--- src/rtl/dmem_ctrl_if.sv ---
// rtl/dmem_ctrl_if.sv - single-beat 64-bit data bus between dmem_ctrl and memory
//
// Purpose: groups the byte-enabled data-memory bus so the controller and the
// memory model share one bundle.
// Signals:
//   bus_req    controller -> memory  request, held until bus_ready
//   bus_we     controller -> memory  1 = write
//   bus_addr   controller -> memory  doubleword-aligned address
//   bus_be     controller -> memory  byte enables
//   bus_wdata  controller -> memory  store data in byte lanes
//   bus_err    controller -> memory  one-cycle timeout pulse
//   bus_rdata  memory -> controller  read data, valid with bus_ready
//   bus_ready  memory -> controller  completes the beat
// Modports: master (controller side), slave (memory side).
interface dmem_ctrl_if #(
  parameter int ADDR_W = 64
);
  logic              bus_req;
  logic              bus_we;
  logic [ADDR_W-1:0] bus_addr;
  logic [7:0]        bus_be;
  logic [63:0]       bus_wdata;
  logic              bus_err;
  logic [63:0]       bus_rdata;
  logic              bus_ready;

  modport master (
    output bus_req, bus_we, bus_addr, bus_be, bus_wdata, bus_err,
    input  bus_rdata, bus_ready
  );

  modport slave (
    input  bus_req, bus_we, bus_addr, bus_be, bus_wdata, bus_err,
    output bus_rdata, bus_ready
  );
endinterface

--- src/rtl/dmem_ctrl.sv ---
// rtl/dmem_ctrl.sv - MEM-stage data-memory responder with wait states and timeout
//
// Purpose: turns one load/store per instruction into a single-beat byte-enabled
// bus transaction, stalls the pipeline until it completes, and returns load
// data sign/zero-extended to 64 bits. A watchdog forces completion after
// TIMEOUT cycles in WAIT.
// Optional macro: DMEM_MISALIGN_TRAP_EN adds output misalignM; misaligned
// requests then skip the bus and complete with misalignM=1. Without it,
// misaligned offsets are force-aligned to the access size.
// Ports:
//   clk, rst             clock (rising edge), asynchronous active-high reset
//   memreadM, memwriteM  load / store request from MEM stage
//   RW_typeM             size/sign: B,H,W,D,BU,HU,WU, 111 treated as D
//   addrM, wdataM        byte address, right-justified store data
//   rdataM, rvalidM      extended load data, one-cycle completion strobe
//   stallM               holds IF..MEM while an access is outstanding
//   misalignM            (optional) misaligned-access flag with rvalidM
//   bus                  dmem_ctrl_if master modport
module dmem_ctrl #(
  parameter int ADDR_W  = 64,
  parameter int TIMEOUT = 255
) (
  input  logic              clk,
  input  logic              rst,
  input  logic              memreadM,
  input  logic              memwriteM,
  input  logic [2:0]        RW_typeM,
  input  logic [ADDR_W-1:0] addrM,
  input  logic [63:0]       wdataM,
  output logic [63:0]       rdataM,
  output logic              rvalidM,
  output logic              stallM,
`ifdef DMEM_MISALIGN_TRAP_EN
  output logic              misalignM,
`endif
  dmem_ctrl_if.master       bus
);

  typedef enum logic [1:0] {IDLE, WAIT, RESP} state_t;

  // Last counter value before the watchdog fires: WAIT lasts at most TIMEOUT cycles.
  localparam logic [15:0] LAST = 16'(TIMEOUT - 1);

  state_t      state;
  logic [15:0] cnt;
  logic [2:0]  type_q;
  logic [2:0]  off_q;
  logic        load_q;

  logic        req;
  logic [2:0]  eoff;
  logic [7:0]  be_base;
  logic [63:0] shifted;

  // Offset bits below the access size are dropped (H: o&6, W: o&4, D: 0).
  function automatic logic [2:0] eff_off(input logic [2:0] t, input logic [2:0] o);
    case (t[1:0])
      2'b00:   return o;
      2'b01:   return {o[2:1], 1'b0};
      2'b10:   return {o[2], 2'b00};
      default: return 3'b000;
    endcase
  endfunction

  function automatic logic [63:0] extract(input logic [2:0] t, input logic [63:0] d);
    case (t)
      3'b000:  return {{56{d[7]}},  d[7:0]};
      3'b001:  return {{48{d[15]}}, d[15:0]};
      3'b010:  return {{32{d[31]}}, d[31:0]};
      3'b100:  return {56'd0, d[7:0]};
      3'b101:  return {48'd0, d[15:0]};
      3'b110:  return {32'd0, d[31:0]};
      default: return d;
    endcase
  endfunction

  always_comb begin
    req  = memreadM | memwriteM;
    eoff = eff_off(RW_typeM, addrM[2:0]);
    case (RW_typeM[1:0])
      2'b00:   be_base = 8'h01;
      2'b01:   be_base = 8'h03;
      2'b10:   be_base = 8'h0F;
      default: be_base = 8'hFF;
    endcase
    shifted = bus.bus_rdata >> {off_q, 3'b000};
  end

`ifdef DMEM_MISALIGN_TRAP_EN
  logic mis;
  always_comb begin
    case (RW_typeM[1:0])
      2'b01:   mis = addrM[0];
      2'b10:   mis = |addrM[1:0];
      2'b11:   mis = |addrM[2:0];
      default: mis = 1'b0;
    endcase
  end
`endif

  // Stall starts combinationally in the request cycle; gated by rst so every
  // output reads 0 while reset is held.
  always_comb begin
    stallM = ~rst & (((state == IDLE) & req) | (state == WAIT));
  end

  always_ff @(posedge clk or posedge rst) begin
    if (rst) begin
      state         <= IDLE;
      cnt           <= 16'd0;
      type_q        <= 3'd0;
      off_q         <= 3'd0;
      load_q        <= 1'b0;
      rdataM        <= 64'd0;
      rvalidM       <= 1'b0;
      bus.bus_req   <= 1'b0;
      bus.bus_we    <= 1'b0;
      bus.bus_addr  <= '0;
      bus.bus_be    <= 8'd0;
      bus.bus_wdata <= 64'd0;
      bus.bus_err   <= 1'b0;
`ifdef DMEM_MISALIGN_TRAP_EN
      misalignM     <= 1'b0;
`endif
    end else begin
      rvalidM     <= 1'b0;
      bus.bus_err <= 1'b0;
`ifdef DMEM_MISALIGN_TRAP_EN
      misalignM   <= 1'b0;
`endif
      case (state)
        IDLE: begin
          if (req) begin
`ifdef DMEM_MISALIGN_TRAP_EN
            if (mis) begin
              rdataM    <= 64'd0;
              rvalidM   <= 1'b1;
              misalignM <= 1'b1;
              state     <= RESP;
            end else
`endif
            begin
              // Store wins when both requests are present.
              bus.bus_req   <= 1'b1;
              bus.bus_we    <= memwriteM;
              bus.bus_addr  <= {addrM[ADDR_W-1:3], 3'b000};
              bus.bus_be    <= be_base << eoff;
              bus.bus_wdata <= wdataM << {eoff, 3'b000};
              type_q        <= RW_typeM;
              off_q         <= eoff;
              load_q        <= ~memwriteM;
              cnt           <= 16'd0;
              state         <= WAIT;
            end
          end
        end
        WAIT: begin
          // Ready is checked first so it beats a same-cycle timeout.
          if (bus.bus_ready) begin
            bus.bus_req <= 1'b0;
            if (load_q) rdataM <= extract(type_q, shifted);
            rvalidM     <= 1'b1;
            state       <= RESP;
          end else if (cnt == LAST) begin
            bus.bus_req <= 1'b0;
            bus.bus_err <= 1'b1;
            if (load_q) rdataM <= 64'd0;
            rvalidM     <= 1'b1;
            state       <= RESP;
          end else begin
            cnt <= cnt + 16'd1;
          end
        end
        default: begin
          // RESP: the MEM instruction is still present but must not reissue.
          state <= IDLE;
        end
      endcase
    end
  end

endmodule

--- src/flat_wrapper.sv ---
// flat-port wrapper written by rule: the top's interface ports become plain ports
module dmem_ctrl_flat 
#(
  parameter int ADDR_W  = 64,
  parameter int TIMEOUT = 255
)
  (clk, rst, memreadM, memwriteM, RW_typeM, addrM, wdataM, rdataM, rvalidM, stallM, bus_bus_req, bus_bus_we, bus_bus_addr, bus_bus_be, bus_bus_wdata, bus_bus_err, bus_bus_rdata, bus_bus_ready);
  dmem_ctrl_if #(.ADDR_W(ADDR_W)) bus_i ();
  input  logic clk;
  input  logic rst;
  input  logic memreadM;
  input  logic memwriteM;
  input  logic [2:0] RW_typeM;
  input  logic [ADDR_W-1:0] addrM;
  input  logic [63:0] wdataM;
  output logic [63:0] rdataM;
  output logic rvalidM;
  output logic stallM;
  output wire logic [$bits(bus_i.bus_req)-1:0] bus_bus_req;
  output wire logic [$bits(bus_i.bus_we)-1:0] bus_bus_we;
  output wire logic [$bits(bus_i.bus_addr)-1:0] bus_bus_addr;
  output wire logic [$bits(bus_i.bus_be)-1:0] bus_bus_be;
  output wire logic [$bits(bus_i.bus_wdata)-1:0] bus_bus_wdata;
  output wire logic [$bits(bus_i.bus_err)-1:0] bus_bus_err;
  input wire logic [$bits(bus_i.bus_rdata)-1:0] bus_bus_rdata;
  input wire logic [$bits(bus_i.bus_ready)-1:0] bus_bus_ready;
  assign bus_bus_req = bus_i.bus_req;
  assign bus_bus_we = bus_i.bus_we;
  assign bus_bus_addr = bus_i.bus_addr;
  assign bus_bus_be = bus_i.bus_be;
  assign bus_bus_wdata = bus_i.bus_wdata;
  assign bus_bus_err = bus_i.bus_err;
  assign bus_i.bus_rdata = bus_bus_rdata;
  assign bus_i.bus_ready = bus_bus_ready;
  dmem_ctrl #(.ADDR_W(ADDR_W), .TIMEOUT(TIMEOUT)) u_core (.clk(clk), .rst(rst), .memreadM(memreadM), .memwriteM(memwriteM), .RW_typeM(RW_typeM), .addrM(addrM), .wdataM(wdataM), .rdataM(rdataM), .rvalidM(rvalidM), .stallM(stallM), .bus(bus_i));
endmodule
--- config.mk ---
export PLATFORM = ihp-sg13g2
export DESIGN_NAME = dmem_ctrl_flat
export DESIGN_NICKNAME = d
export VERILOG_FILES = /design/src/rtl/dmem_ctrl_if.sv /design/src/rtl/dmem_ctrl.sv /design/src/flat_wrapper.sv
export SDC_FILE = /design/constraint.sdc
export NUM_CORES = 1
export LEC_CHECK = 0
export CELL_PAD_IN_SITES_DETAIL_PLACEMENT = 1
export CELL_PAD_IN_SITES_GLOBAL_PLACEMENT = 1
export CORE_UTILIZATION = 30
export DETAILED_ROUTE_END_ITERATION = 10
export DONT_BUFFER_PORTS = 1
export GPL_ROUTABILITY_DRIVEN = 0
export PLACE_DENSITY_LB_ADDON = 0.1
export SLEW_MARGIN = 20
export SYNTH_ARGS = -nofsm -noshare
export SYNTH_HDL_FRONTEND = slang
export SYNTH_SLANG_ARGS = --single-unit
--- constraint.sdc ---
create_clock -name clk -period 4.82 [get_ports clk]
set_input_delay 0.723 -clock clk [delete_from_list [all_inputs] [get_ports clk]]
set_output_delay 0.723 -clock clk [all_outputs]
set_load 0.005 [all_outputs]
==> summary.md, run 1 <==
| Metric | Value |
|---|---|
| Sequential-to-total area share from yosys stat | `49.62%` |
| Initial antenna violation count | `0` |
| Synthesized area | `0.02232 mm²` |
| Die width | `307.7 µm` |
| Average vias per placed instance | `7.376` |
| Unrepaired setup endpoints after global routing | `false` |
| Root Buffer | `buf_8` |
| Leakage power | `3117 nW` |
| Power Density | `321.9 mW/mm²` |
| CTS sink count | `226` |
| Vias in the first global route | `10240` |
| DR WL/cell | `52.12 µm` |
| Top Family by Delay on Critical Path | `buffers and inverters` |
| Syn Area/Cell | `19.49 µm²` |
| Global-route wire length before repair | `90800 µm` |
| Hold path endpoint | `u_core.load_q` |
| Slowest CP cell | `buf_1` |
| Slew Viols, Final | `0` |
| Area growth, synth to finish | `8.667%` |
| Post-synthesis compound-gate area fraction | `11.81%` |
| Most frequent cells in the layout | `dfrbpq_1 (226), buf_1 (150), nand2_1 (140), mux2_1 (138), o21ai_1 (107)` |
| Final ANT Viol Nets | `0` |
| Die Span Y | `307.7 µm` |
| Post-CTS Setup Inserts | `0` |
| CP Buf/Inv Count | `5` |
| Clock transition at path regs | `30 ps` |
| Max-fanout violation count | `0` |
| Resize count post-CTS | `0` |
| Syn Inst Count | `1145` |
| Die ar. | `0.09471 mm²` |
| Crit end category | `flop` |
| Post-CTS Hold Fix Bufs | `0` |
| Synthesized flop and latch total | `226` |
| Final setup skew | `9.369 ps` |
| Final hold vios | `0` |
| Worst hold path type | `reg -> reg` |
| Port bufs | `0` |
| Netlist cell types | `32` |
| Post-Layout Inst Area | `0.02425 mm²` |
| Cts bufs inserted | `38` |
| Cell breakdown of the critical path | `buf_1, buf_1, buf_1, buf_1, buf_1, mux4_1, nor2b_1, a21oi_1, o21ai_1` |
| Placed inst area | `0.02254 mm²` |
| Largest family of logic cells by synthesized area | `multiplexers` |
| H-tree levels | `3` |
| Critical Path Most Common Cell | `buf_1` |
| Largest net degree at the start of global routing | `9` |
| Final WL | `64420 µm` |
| Setup violators final | `0` |
| R2R cell count | `9` |
| DRC | `0` |
| FF-to-FF End | `u_core.rdataM[3]` |
| Total vias in the final route | `9117` |
| Ant diodes | `0` |
| Commonest non-fill, non-tap cell in the layout | `dfrbpq_1` |
| Crit path required time | `4990 ps` |
| Core area | `0.07304 mm²` |
| Status | `finished clean` |
| Max Cap Viol | `0` |
| Max_slew headroom | `75.24%` |
| Maximum clock frequency | `435.0 MHz` |
| Drt pass-1 iters | `4` |
| XOR/XNOR Fraction of Synth Area | `0.9757%` |
| Tapcell Cnt | `0` |
| Layout Nets | `1434` |
| Peak supply drop | `6537 µV` |
| R2r startpoint | `u_core.off_q[1]` |
| GR Overflow Total | `0` |
| Maximum fanout along the worst path | `8` |
| CTS tree | `done` |
| Ports | `405` |
| Hold Path Depth | `2` |
| Slowest stage delay, CP | `310 ps` |
| Fin Setup TNS | `0 ps` |
| Max Root-Sink Buffers | `3` |
| FF-to-FF setup slack | `2520 ps` |
| Crit path time final | `2299 ps` |
| Hold Startpoint | `u_core.load_q` |
| Post-DP HPWL | `52930 µm` |
| Layout cell share with drive strength beyond 1 | `4.045%` |
| CP Class | `reg -> reg` |
| 1st-iter DRT viols | `398` |
| Simple-gate share of the synthesized area | `11.71%` |
| Period Utilization, post-route | `47.69%` |
| Row count | `71` |
| Post-synthesis mux area share | `21.12%` |
| Synthesis Warnings | `1` |
| Slew @ Worst Pin | `620.8 ps` |
| Gr usage total | `8.756%` |
| Data arrival time of the worst path | `2470 ps` |
| Initial Util | `30.55%` |
| Worst skew pair latency | `310 ps` |
| CP startpoint kind | `flop` |
[per-stage QoR]
stage	worst slack (ps)	instances	utilization, %	hold WS [ps]	power (W)
after floorplan	64.68	1147	-	261.6	0.005427
after global placement	2299	1194	30.86	275.2	0.006154
after global routing	2325	1236	33.20	313.8	0.008244
after CTS	2515	1236	33.20	291.1	0.007907
after detailed placement	2231	1194	30.86	283.4	0.006158
final	2521	1236	33.20	291.0	0.007806
[Yosys cell counts]
library cell	count	area, µm²
and2_1	38	344.7
and3_1	1	12.70
nor2b_1	21	190.5
xor2_1	11	159.7
buf_4	10	145.2
o21ai_1	107	970.7
nand2_1	140	1016
tielo	1	7.258
nor4_1	2	21.77
xnor2_1	4	58.06
a221oi_1	19	275.8
nor2_2	4	43.55
nor3_1	21	190.5
inv_1	31	168.7
nand2b_1	11	99.79
and4_1	4	58.06
or3_1	1	12.70
nor3_2	2	32.66
a21oi_1	35	317.5
a22oi_1	80	867.9
nand3_1	15	136.1
mux4_1	58	2210
nand3b_1	1	12.70
dfrbpq_1	226	11070
buf_1	61	442.7
nand4_1	5	54.43
or2_1	9	81.65
nor4_2	1	21.77
a21o_1	16	203.2
mux2_1	138	2504
buf_2	33	299.4
nor2_1	39	283.0
[report_power, final]
part           switching, W  internal, W
Combinational       0.00103     0.000914
Clock              0.000595      0.00113
Sequential         0.000493      0.00364
[worst max-delay path by stage]
stage / start / endpoint / slack [ps] / depth (start not counted)
after detailed placement: addrM[1] / u_core.bus.bus_wdata[49] / 2230 / 9
final: u_core.off_q[1] / u_core.rdataM[3] / 2520 / 9
after global placement: addrM[1] / u_core.bus.bus_wdata[55] / 2300 / 9
after CTS: u_core.off_q[1] / u_core.rdataM[3] / 2510 / 9
after global routing: u_core.off_q[1] / u_core.rdataM[3] / 2330 / 9
after floorplan: rst / u_core.bus.bus_addr[10] / 60 / 1
[registers in the layout (all words and copies together), names as in the netlist]
signal / count
u_core.bus.bus_req: 1
u_core.load_q: 1
u_core.bus.bus_we: 1
u_core.state: 2
u_core.rvalidM: 1
u_core.cnt: 16
u_core.bus.bus_err: 1
u_core.off_q: 3
u_core.bus.bus_wdata: 64
u_core.rdataM: 64
u_core.type_q: 3
u_core.bus.bus_be: 8
u_core.bus.bus_addr: 61
[routing by layer]
layer | track usage (%) | vias to the layer above | wire (µm)
Metal1 | - | 4561 | -
Metal2 | 18.90 | 4509 | 30510
Metal3 | 16.26 | 47 | 33270
Metal4 | 0 | 0 | 644
Metal5 | 0 | - | 0
[tightest hold or removal path, stage by stage (launching register included)]
cell	delay (ps)
dfrbpq_1	170
nand2_1	40
o21ai_1	50
[final cells by class]
class	instances	area (µm²)
timing repair buffer	151	1098
fill	4899	48790
sequential	226	11070
tie	3	21.77
inverter	31	168.7
multi-input combinational	783	10180
clock buffer	42	1709
[logic make-up (layout without fill, tap and decap cells)]
group,after synthesis,count (layout)
AO/OA/AOI/OAI,257,257
other,1,3
XOR/XNOR,15,15
AND/OR/NAND/NOR,315,315
multiplexers,196,196
flip-flops,226,226
buffers and inverters,135,224
Power figures use the tool's default switching activity.
==> inputs of run 2 (changes only) <==
- clock period: 4.82 -> 2.25 ns (I/O delays scaled with it)
==> summary.md, run 2 (synthesis gave the netlist of run 1 again) <==
| Metric | Value |
|---|---|
| Worst hold path type | `in -> reg` |
| Leakage power | `3103 nW (-0.45%)` |
| Max-fanout violation count | `0 (unchanged)` |
| Largest net degree at the start of global routing | `9 (unchanged)` |
| Slew @ Worst Pin | `515.4 ps (-105.5 ps)` |
| Gr usage total | `8.861% (+0.10 points)` |
| Peak supply drop | `9860 µV (+51%)` |
| DR WL/cell | `52.39 µm (+0.52%)` |
| Average vias per placed instance | `7.408 (+0.43%)` |
| Fin Setup TNS | `0 ps (unchanged)` |
| Slew Viols, Final | `0 (unchanged)` |
| Tapcell Cnt | `0 (unchanged)` |
| Setup violators final | `0 (unchanged)` |
| Max_slew headroom | `79.45% (+4.2 points)` |
| Commonest non-fill, non-tap cell in the layout | `dfrbpq_1` |
| Final setup skew | `14.63 ps (+5.264 ps)` |
| Drt pass-1 iters | `4 (unchanged)` |
| Die Span Y | `307.7 µm (unchanged)` |
| CTS tree | `done` |
| Worst slack, placed | `456.2 ps (-1775 ps)` |
| Worst skew pair latency | `310 ps (about the same)` |
| Max Root-Sink Buffers | `3 (unchanged)` |
| Root Buffer | `buf_8` |
| Clock transition at path regs | `30 ps (about the same)` |
| Initial antenna violation count | `0 (unchanged)` |
| Ports | `405 (unchanged)` |
| Die width | `307.7 µm (unchanged)` |
| Initial Util | `30.55% (unchanged)` |
| DRC | `0 (unchanged)` |
| Final WL | `65590 µm (+1.8%)` |
| Post-CTS Hold Fix Bufs | `0 (unchanged)` |
| Port bufs | `0 (unchanged)` |
| Max Cap Viol | `0 (unchanged)` |
| CTS sink count | `226 (unchanged)` |
| Post-CTS Setup Inserts | `0 (unchanged)` |
| Cts bufs inserted | `38 (unchanged)` |
| Final hold vios | `0 (unchanged)` |
| Period Utilization, post-route | `77.47% (+30 points)` |
| Row count | `71 (unchanged)` |
| Maximum fanout along the worst path | `8 (unchanged)` |
| Largest regs | `u_core.bus.bus_wdata: 64 flops, u_core.rdataM: 64 flops, u_core.bus.bus_addr: 61 flops` |
| GR Overflow Total | `0 (unchanged)` |
| Resize count post-CTS | `0 (unchanged)` |
| Unrepaired setup endpoints after global routing | `false` |
| Crit path time final | `1743 ps (-555.6 ps)` |
| Layout Nets | `1450 (+1.1%)` |
| Hold Startpoint | `memwriteM` |
| Core area | `0.07304 mm² (unchanged)` |
| Global-route wire length before repair | `91380 µm (+0.63%)` |
| Setup ws final | `506.8 ps (-2014 ps)` |
| Crit path required time | `2420 ps (-2570 ps)` |
| Maximum clock frequency | `573.7 MHz (+32%)` |
| Total vias in the final route | `9275 (+1.7%)` |
| Vias in the first global route | `10290 (+0.49%)` |
| Power Density | `685.6 mW/mm² (+110%)` |
| R2r startpoint | `u_core.off_q[1]` |
| CP Class | `reg -> reg` |
| Final ANT Viol Nets | `0 (unchanged)` |
| Die ar. | `0.09471 mm² (unchanged)` |
| Most frequent cells in the layout | `dfrbpq_1 (226), buf_1 (148), nand2_1 (140), mux2_1 (138), o21ai_1 (107)` |
| Ant diodes | `0 (unchanged)` |
| Post-DP HPWL | `54370 µm (+2.7%)` |
| CP Launch Point | `u_core.off_q[1]` |
| 1st-iter DRT viols | `386 (-3.0%)` |
| Data arrival time of the worst path | `1910 ps (-560 ps)` |
| Area growth, synth to finish | `9.626%` |
| Crit end category | `flop` |
| CP startpoint kind | `flop` |
| Layout cell share with drive strength beyond 1 | `5.511% (+1.5 points)` |
| H-tree levels | `3 (unchanged)` |
| Status | `finished clean` |
[run 2: area by class of cell]
class	count	area [µm²]
flip-flops and latches	226	11070
tie cells	3	21.77
multi-input cells	783	10180
fillers	4913	48580
clock buffers	42	1709
repair buffers	167	1306
inverters	31	174.2
[run 2: final timing paths]
path	endpoint	slack, ps	cells past startpoint
setup / recovery	u_core.rdataM[51]	510	8
hold / removal	u_core.load_q	130	1
setup reg to reg	u_core.rdataM[51]	510	8
hold reg to reg	u_core.rdataM[63]	290	2
max in group asynchronous	u_core.rdataM[10]	1230	4
min in group asynchronous	u_core.bus.bus_wdata[59]	320	2
[run 2: layer usage]
| layer | track usage [%] | up-vias | wire (µm) |
|---|---|---|---|
| Metal1 | - | 4599 | - |
| Metal2 | 18.86 | 4622 | 30880 |
| Metal3 | 16.67 | 54 | 34070 |
| Metal4 | 0 | 0 | 634 |
| Metal5 | 0 | - | 0 |
[run 2: power breakdown]
part	internal [W]	switching, W	total, W
Sequential	0.00780	0.00108	0.00888
Combinational	0.00199	0.00219	0.00418
Clock	0.00242	0.00129	0.00371
[run 2: stage by stage]
step | total power, W | hold slack (ps) | util [%] | cells | cell area [µm²]
after floorplan | 0.01156 | 261.6 | - | 1147 | 22340
after global placement | 0.01320 | 288.9 | 31.15 | 1210 | 22760
after detailed placement | 0.01321 | 281.6 | 31.15 | 1210 | 22760
after CTS | 0.01696 | 91.56 | 33.49 | 1252 | 24470
after global routing | 0.01766 | 82.95 | 33.49 | 1252 | 24470
final | 0.01677 | 131.5 | 33.49 | 1252 | 24470
[run 2: worst max-delay path: stages, from the launching register on]
cell and delay, ps:
dfrbpq_1 270, buf_1 150, inv_1 100, buf_1 210, nand4_1 180, a21oi_1 280
buf_1 230, nor3_1 80, o21ai_1 90
==> inputs of run 3 (changes only) <==
- ABC_AREA: unset -> 1
- clock period: 2.25 -> 1.8 ns (I/O delays scaled with it)
==> summary.md, run 3 <==
| Metric | Value |
|---|---|
| Crit path time final | `1636 ps (-107.3 ps)` |
| Leading area contributor after synthesis | `dfrbpq_1` |
| Largest regs | `u_core.bus.bus_wdata: 64 flops, u_core.rdataM: 64 flops, u_core.bus.bus_addr: 61 flops` |
| Sw Ratio | `29.62% (+2.5 points)` |
| Max_slew headroom | `69.57% (-9.9 points)` |
| Ports | `405 (unchanged)` |
| Most frequent cells in the layout | `nand2_1 (342), o21ai_1 (228), dfrbpq_1 (226), buf_1 (192), inv_1 (127)` |
| Comb pwr share | `26.9% (+2.0 points)` |
| Synth top area cells | `dfrbpq_1 (49%), nand2_1 (11%), o21ai_1 (9.1%), mux2_1 (6.0%), a21oi_1 (3.9%)` |
| Syn Inst Count | `1554 (+36%)` |
| Ant diodes | `0 (unchanged)` |
| Maximum fanout along the worst path | `8 (unchanged)` |
| CTS tree | `done` |
| Final WL | `70450 µm (+7.4%)` |
| Slowest CP cell | `dfrbpq_1` |
| Total vias in the final route | `11230 (+21%)` |
| Clock transition at path regs | `30 ps (about the same)` |
| Die width | `310.4 µm (+0.86%)` |
| Drt pass-1 iters | `4 (unchanged)` |
| Post-DP HPWL | `58560 µm (+7.7%)` |
| Average vias per placed instance | `6.523 (-12%)` |
| Crit path required time | `1990 ps (-430 ps)` |
| Peak supply drop | `17020 µV (+73%)` |
| H-tree levels | `3 (unchanged)` |
| Cell breakdown of the critical path | `inv_2, buf_1, nand2_1, a21oi_1, nand2b_1, nand3_1, buf_1, buf_1, nand4_1, nand2_1, nand2_1` |
| Netlist cell types | `27 (-16%)` |
| Tapcell Cnt | `0 (unchanged)` |
| Area growth, synth to finish | `11.76%` |
| Sequential-to-total area share from yosys stat | `48.66% (-0.95 points)` |
| Sequential power share | `51.4% (-1.5 points)` |
| Data arrival time of the worst path | `1830 ps (-80 ps)` |
| Synth cell count leaders | `nand2_1 (342), o21ai_1 (228), dfrbpq_1 (226)` |
| Slew @ Worst Pin | `762.9 ps (+247.5 ps)` |
| Post-Layout Inst Area | `0.02543 mm² (+3.9%)` |
| Top FF cell, synth | `dfrbpq_1` |
| Crit end category | `flop` |
| Period Utilization, post-route | `90.88% (+13 points)` |
| Global-route wire length before repair | `101200 µm (+11%)` |
| Worst hold path type | `in -> reg` |
| Status | `finished clean` |
| Setup ws final | `164.1 ps (-342.7 ps)` |
| Synthesized area | `0.02275 mm² (+2.0%)` |
| CTS sink count | `226 (unchanged)` |
| Max Root-Sink Buffers | `3 (unchanged)` |
| CP startpoint kind | `flop` |
| Gr usage total | `9.352% (+0.49 points)` |
| Setup violators final | `0 (unchanged)` |
| Synthesis Warnings | `1 (unchanged)` |
| Cts bufs inserted | `38 (unchanged)` |
| Most numerous cell in the Yosys netlist | `nand2_1` |
| Clk network pwr share | `21.6% (-0.5 points)` |
| Leakage power | `3079 nW (-0.79%)` |
| Hold_ws | `69.39 ps (-62.06 ps)` |
| Slew Viols, Final | `0 (unchanged)` |
| NetSw | `0.006384 W (+40%)` |
| Die ar. | `0.09635 mm² (+1.7%)` |
| Worst skew pair latency | `320 ps (about the same)` |
| 1st-iter DRT viols | `428 (+11%)` |
| Largest net degree at the start of global routing | `9 (unchanged)` |
| Port bufs | `0 (unchanged)` |
| Commonest non-fill, non-tap cell in the layout | `nand2_1` |
| Internal power | `0.01516 W (+24%)` |
| Final ANT Viol Nets | `0 (unchanged)` |
| Fin Setup TNS | `0 ps (unchanged)` |
| Synth top area share | `48.66% (-0.95 points)` |
| Max-fanout violation count | `0 (unchanged)` |
| Vias in the first global route | `12190 (+18%)` |
| DR WL/cell | `40.91 µm (-22%)` |
| Layout Nets | `1920 (+32%)` |
| Final setup skew | `11.75 ps (-2.885 ps)` |
| Worst slack, placed | `135.9 ps (-320.3 ps)` |
| Initial Util | `30.40% (-0.16 points)` |
| Final hold vios | `0 (unchanged)` |
| DRC | `0 (unchanged)` |
| Die Span Y | `310.4 µm (+0.86%)` |
| GR Overflow Total | `0 (unchanged)` |
| Row count | `72 (+1.4%)` |
| Placed inst area | `0.02369 mm² (+4.1%)` |
| Power Density | `847.4 mW/mm² (+24%)` |
| Unrepaired setup endpoints after global routing | `false` |
| Initial antenna violation count | `0 (unchanged)` |
| CP Class | `reg -> reg` |
| Synthesized flop and latch total | `226 (unchanged)` |
| Maximum clock frequency | `611.3 MHz (+6.6%)` |
| Slowest stage delay, CP | `230 ps (-50 ps)` |
| Pwr Total | `0.02155 W (+28%)` |
| Max Cap Viol | `0 (unchanged)` |
| Layout cell share with drive strength beyond 1 | `5.923% (+0.41 points)` |
| Syn Area/Cell | `14.64 µm² (-25%)` |
| Root Buffer | `buf_8` |
| Core area | `0.07485 mm² (+2.5%)` |
## run 3: cell types whose count changed in the layout (fill, tap and decap cells not counted), moves of 45 or more
cell and delta:
nor2_1 +45, inv_1 +97, o21ai_1 +121, nand2_1 +202, a21oi_1 +64, mux2_1 -63, mux4_1 -58
## run 3: path summary, 6_finish.rpt
kind                       slack [ps]  depth (start not counted)            start                  endpoint
hold reg to reg                   290                          2    u_core.load_q             u_core.load_q
setup reg to reg                  160                         11  u_core.off_q[0]         u_core.rdataM[35]
min in group asynchronous         210                          2              rst          u_core.type_q[0]
setup / recovery                  160                         11  u_core.off_q[0]         u_core.rdataM[35]
max in group asynchronous         990                          4              rst  u_core.bus.bus_wdata[27]
hold / removal                     70                          2         addrM[2]      u_core.bus.bus_be[6]
## run 3: cells by family after synthesis
| family | Yosys count | synth area share (%) |
|---|---|---|
| AOI/OAI and AO/OA | 374 | 15.32 |
| muxes | 75 | 5.981 |
| buffers and inverters | 247 | 7.808 |
| and+or+nand+nor | 631 | 22.19 |
| DFF | 226 | 48.66 |
| other | 1 | 0.03190 |
## run 3: stage by stage
| stage | cells | util [%] |
|---|---|---|
| 4_1_cts | 1722 | 33.96 |
| 6_report | 1722 | 33.97 |
| 3_3_place_gp | 1679 | 31.65 |
| 5_1_grt | 1722 | 33.97 |
| 3_5_place_dp | 1679 | 31.65 |
| 2_1_floorplan | 1556 | - |
## run 3: cell type report
type	instances	area, µm²
Inverter	133	765.7
Tie cell	3	21.77
Clock buffer	42	1709
Multi-Input combinational cell	1080	9898
Timing Repair Buffer	238	1963
Fill cell	5391	49430
Sequential cell	226	11070
## run 3: repair_timing
| item | CTS | global route |
|---|---|---|
| endpoints found under the setup margin | 0 | 11 |
| resized for setup | 0 | 6 |
| setup buffers | 0 | 0 |
| endpoints found under the hold margin | 1 | 0 |
| hold buffers | 1 | 0 |
## run 3: routing by layer
| layer | vias up | global-route usage (%) | routed length, µm |
|---|---|---|---|
| Metal1 | 5674 | - | - |
| Metal2 | 5456 | 23.02 | 38170 |
| Metal3 | 101 | 15.15 | 31720 |
| Metal4 | 2 | 0 | 549 |
| Metal5 | - | 0 | 7 |
## run 3: critical path, delay by kind of cell, from the launching register on
kind | cells | cell delay, ps
compound gates | 1 | 80
flops | 1 | 230
simple gates | 6 | 620
buf+inv | 4 | 580
## run 3: power groups by stage
stage | logic (W) | clock network, W | registers, W
3_3_place_gp | 0.00579 | 0 | 0.0113
6_report | 0.00580 | 0.00466 | 0.0111
2_1_floorplan | 0.00412 | 0 | 0.0104
4_1_cts | 0.00587 | 0.00472 | 0.0112
5_1_grt | 0.00655 | 0.00490 | 0.0113
3_5_place_dp | 0.00584 | 0 | 0.0112
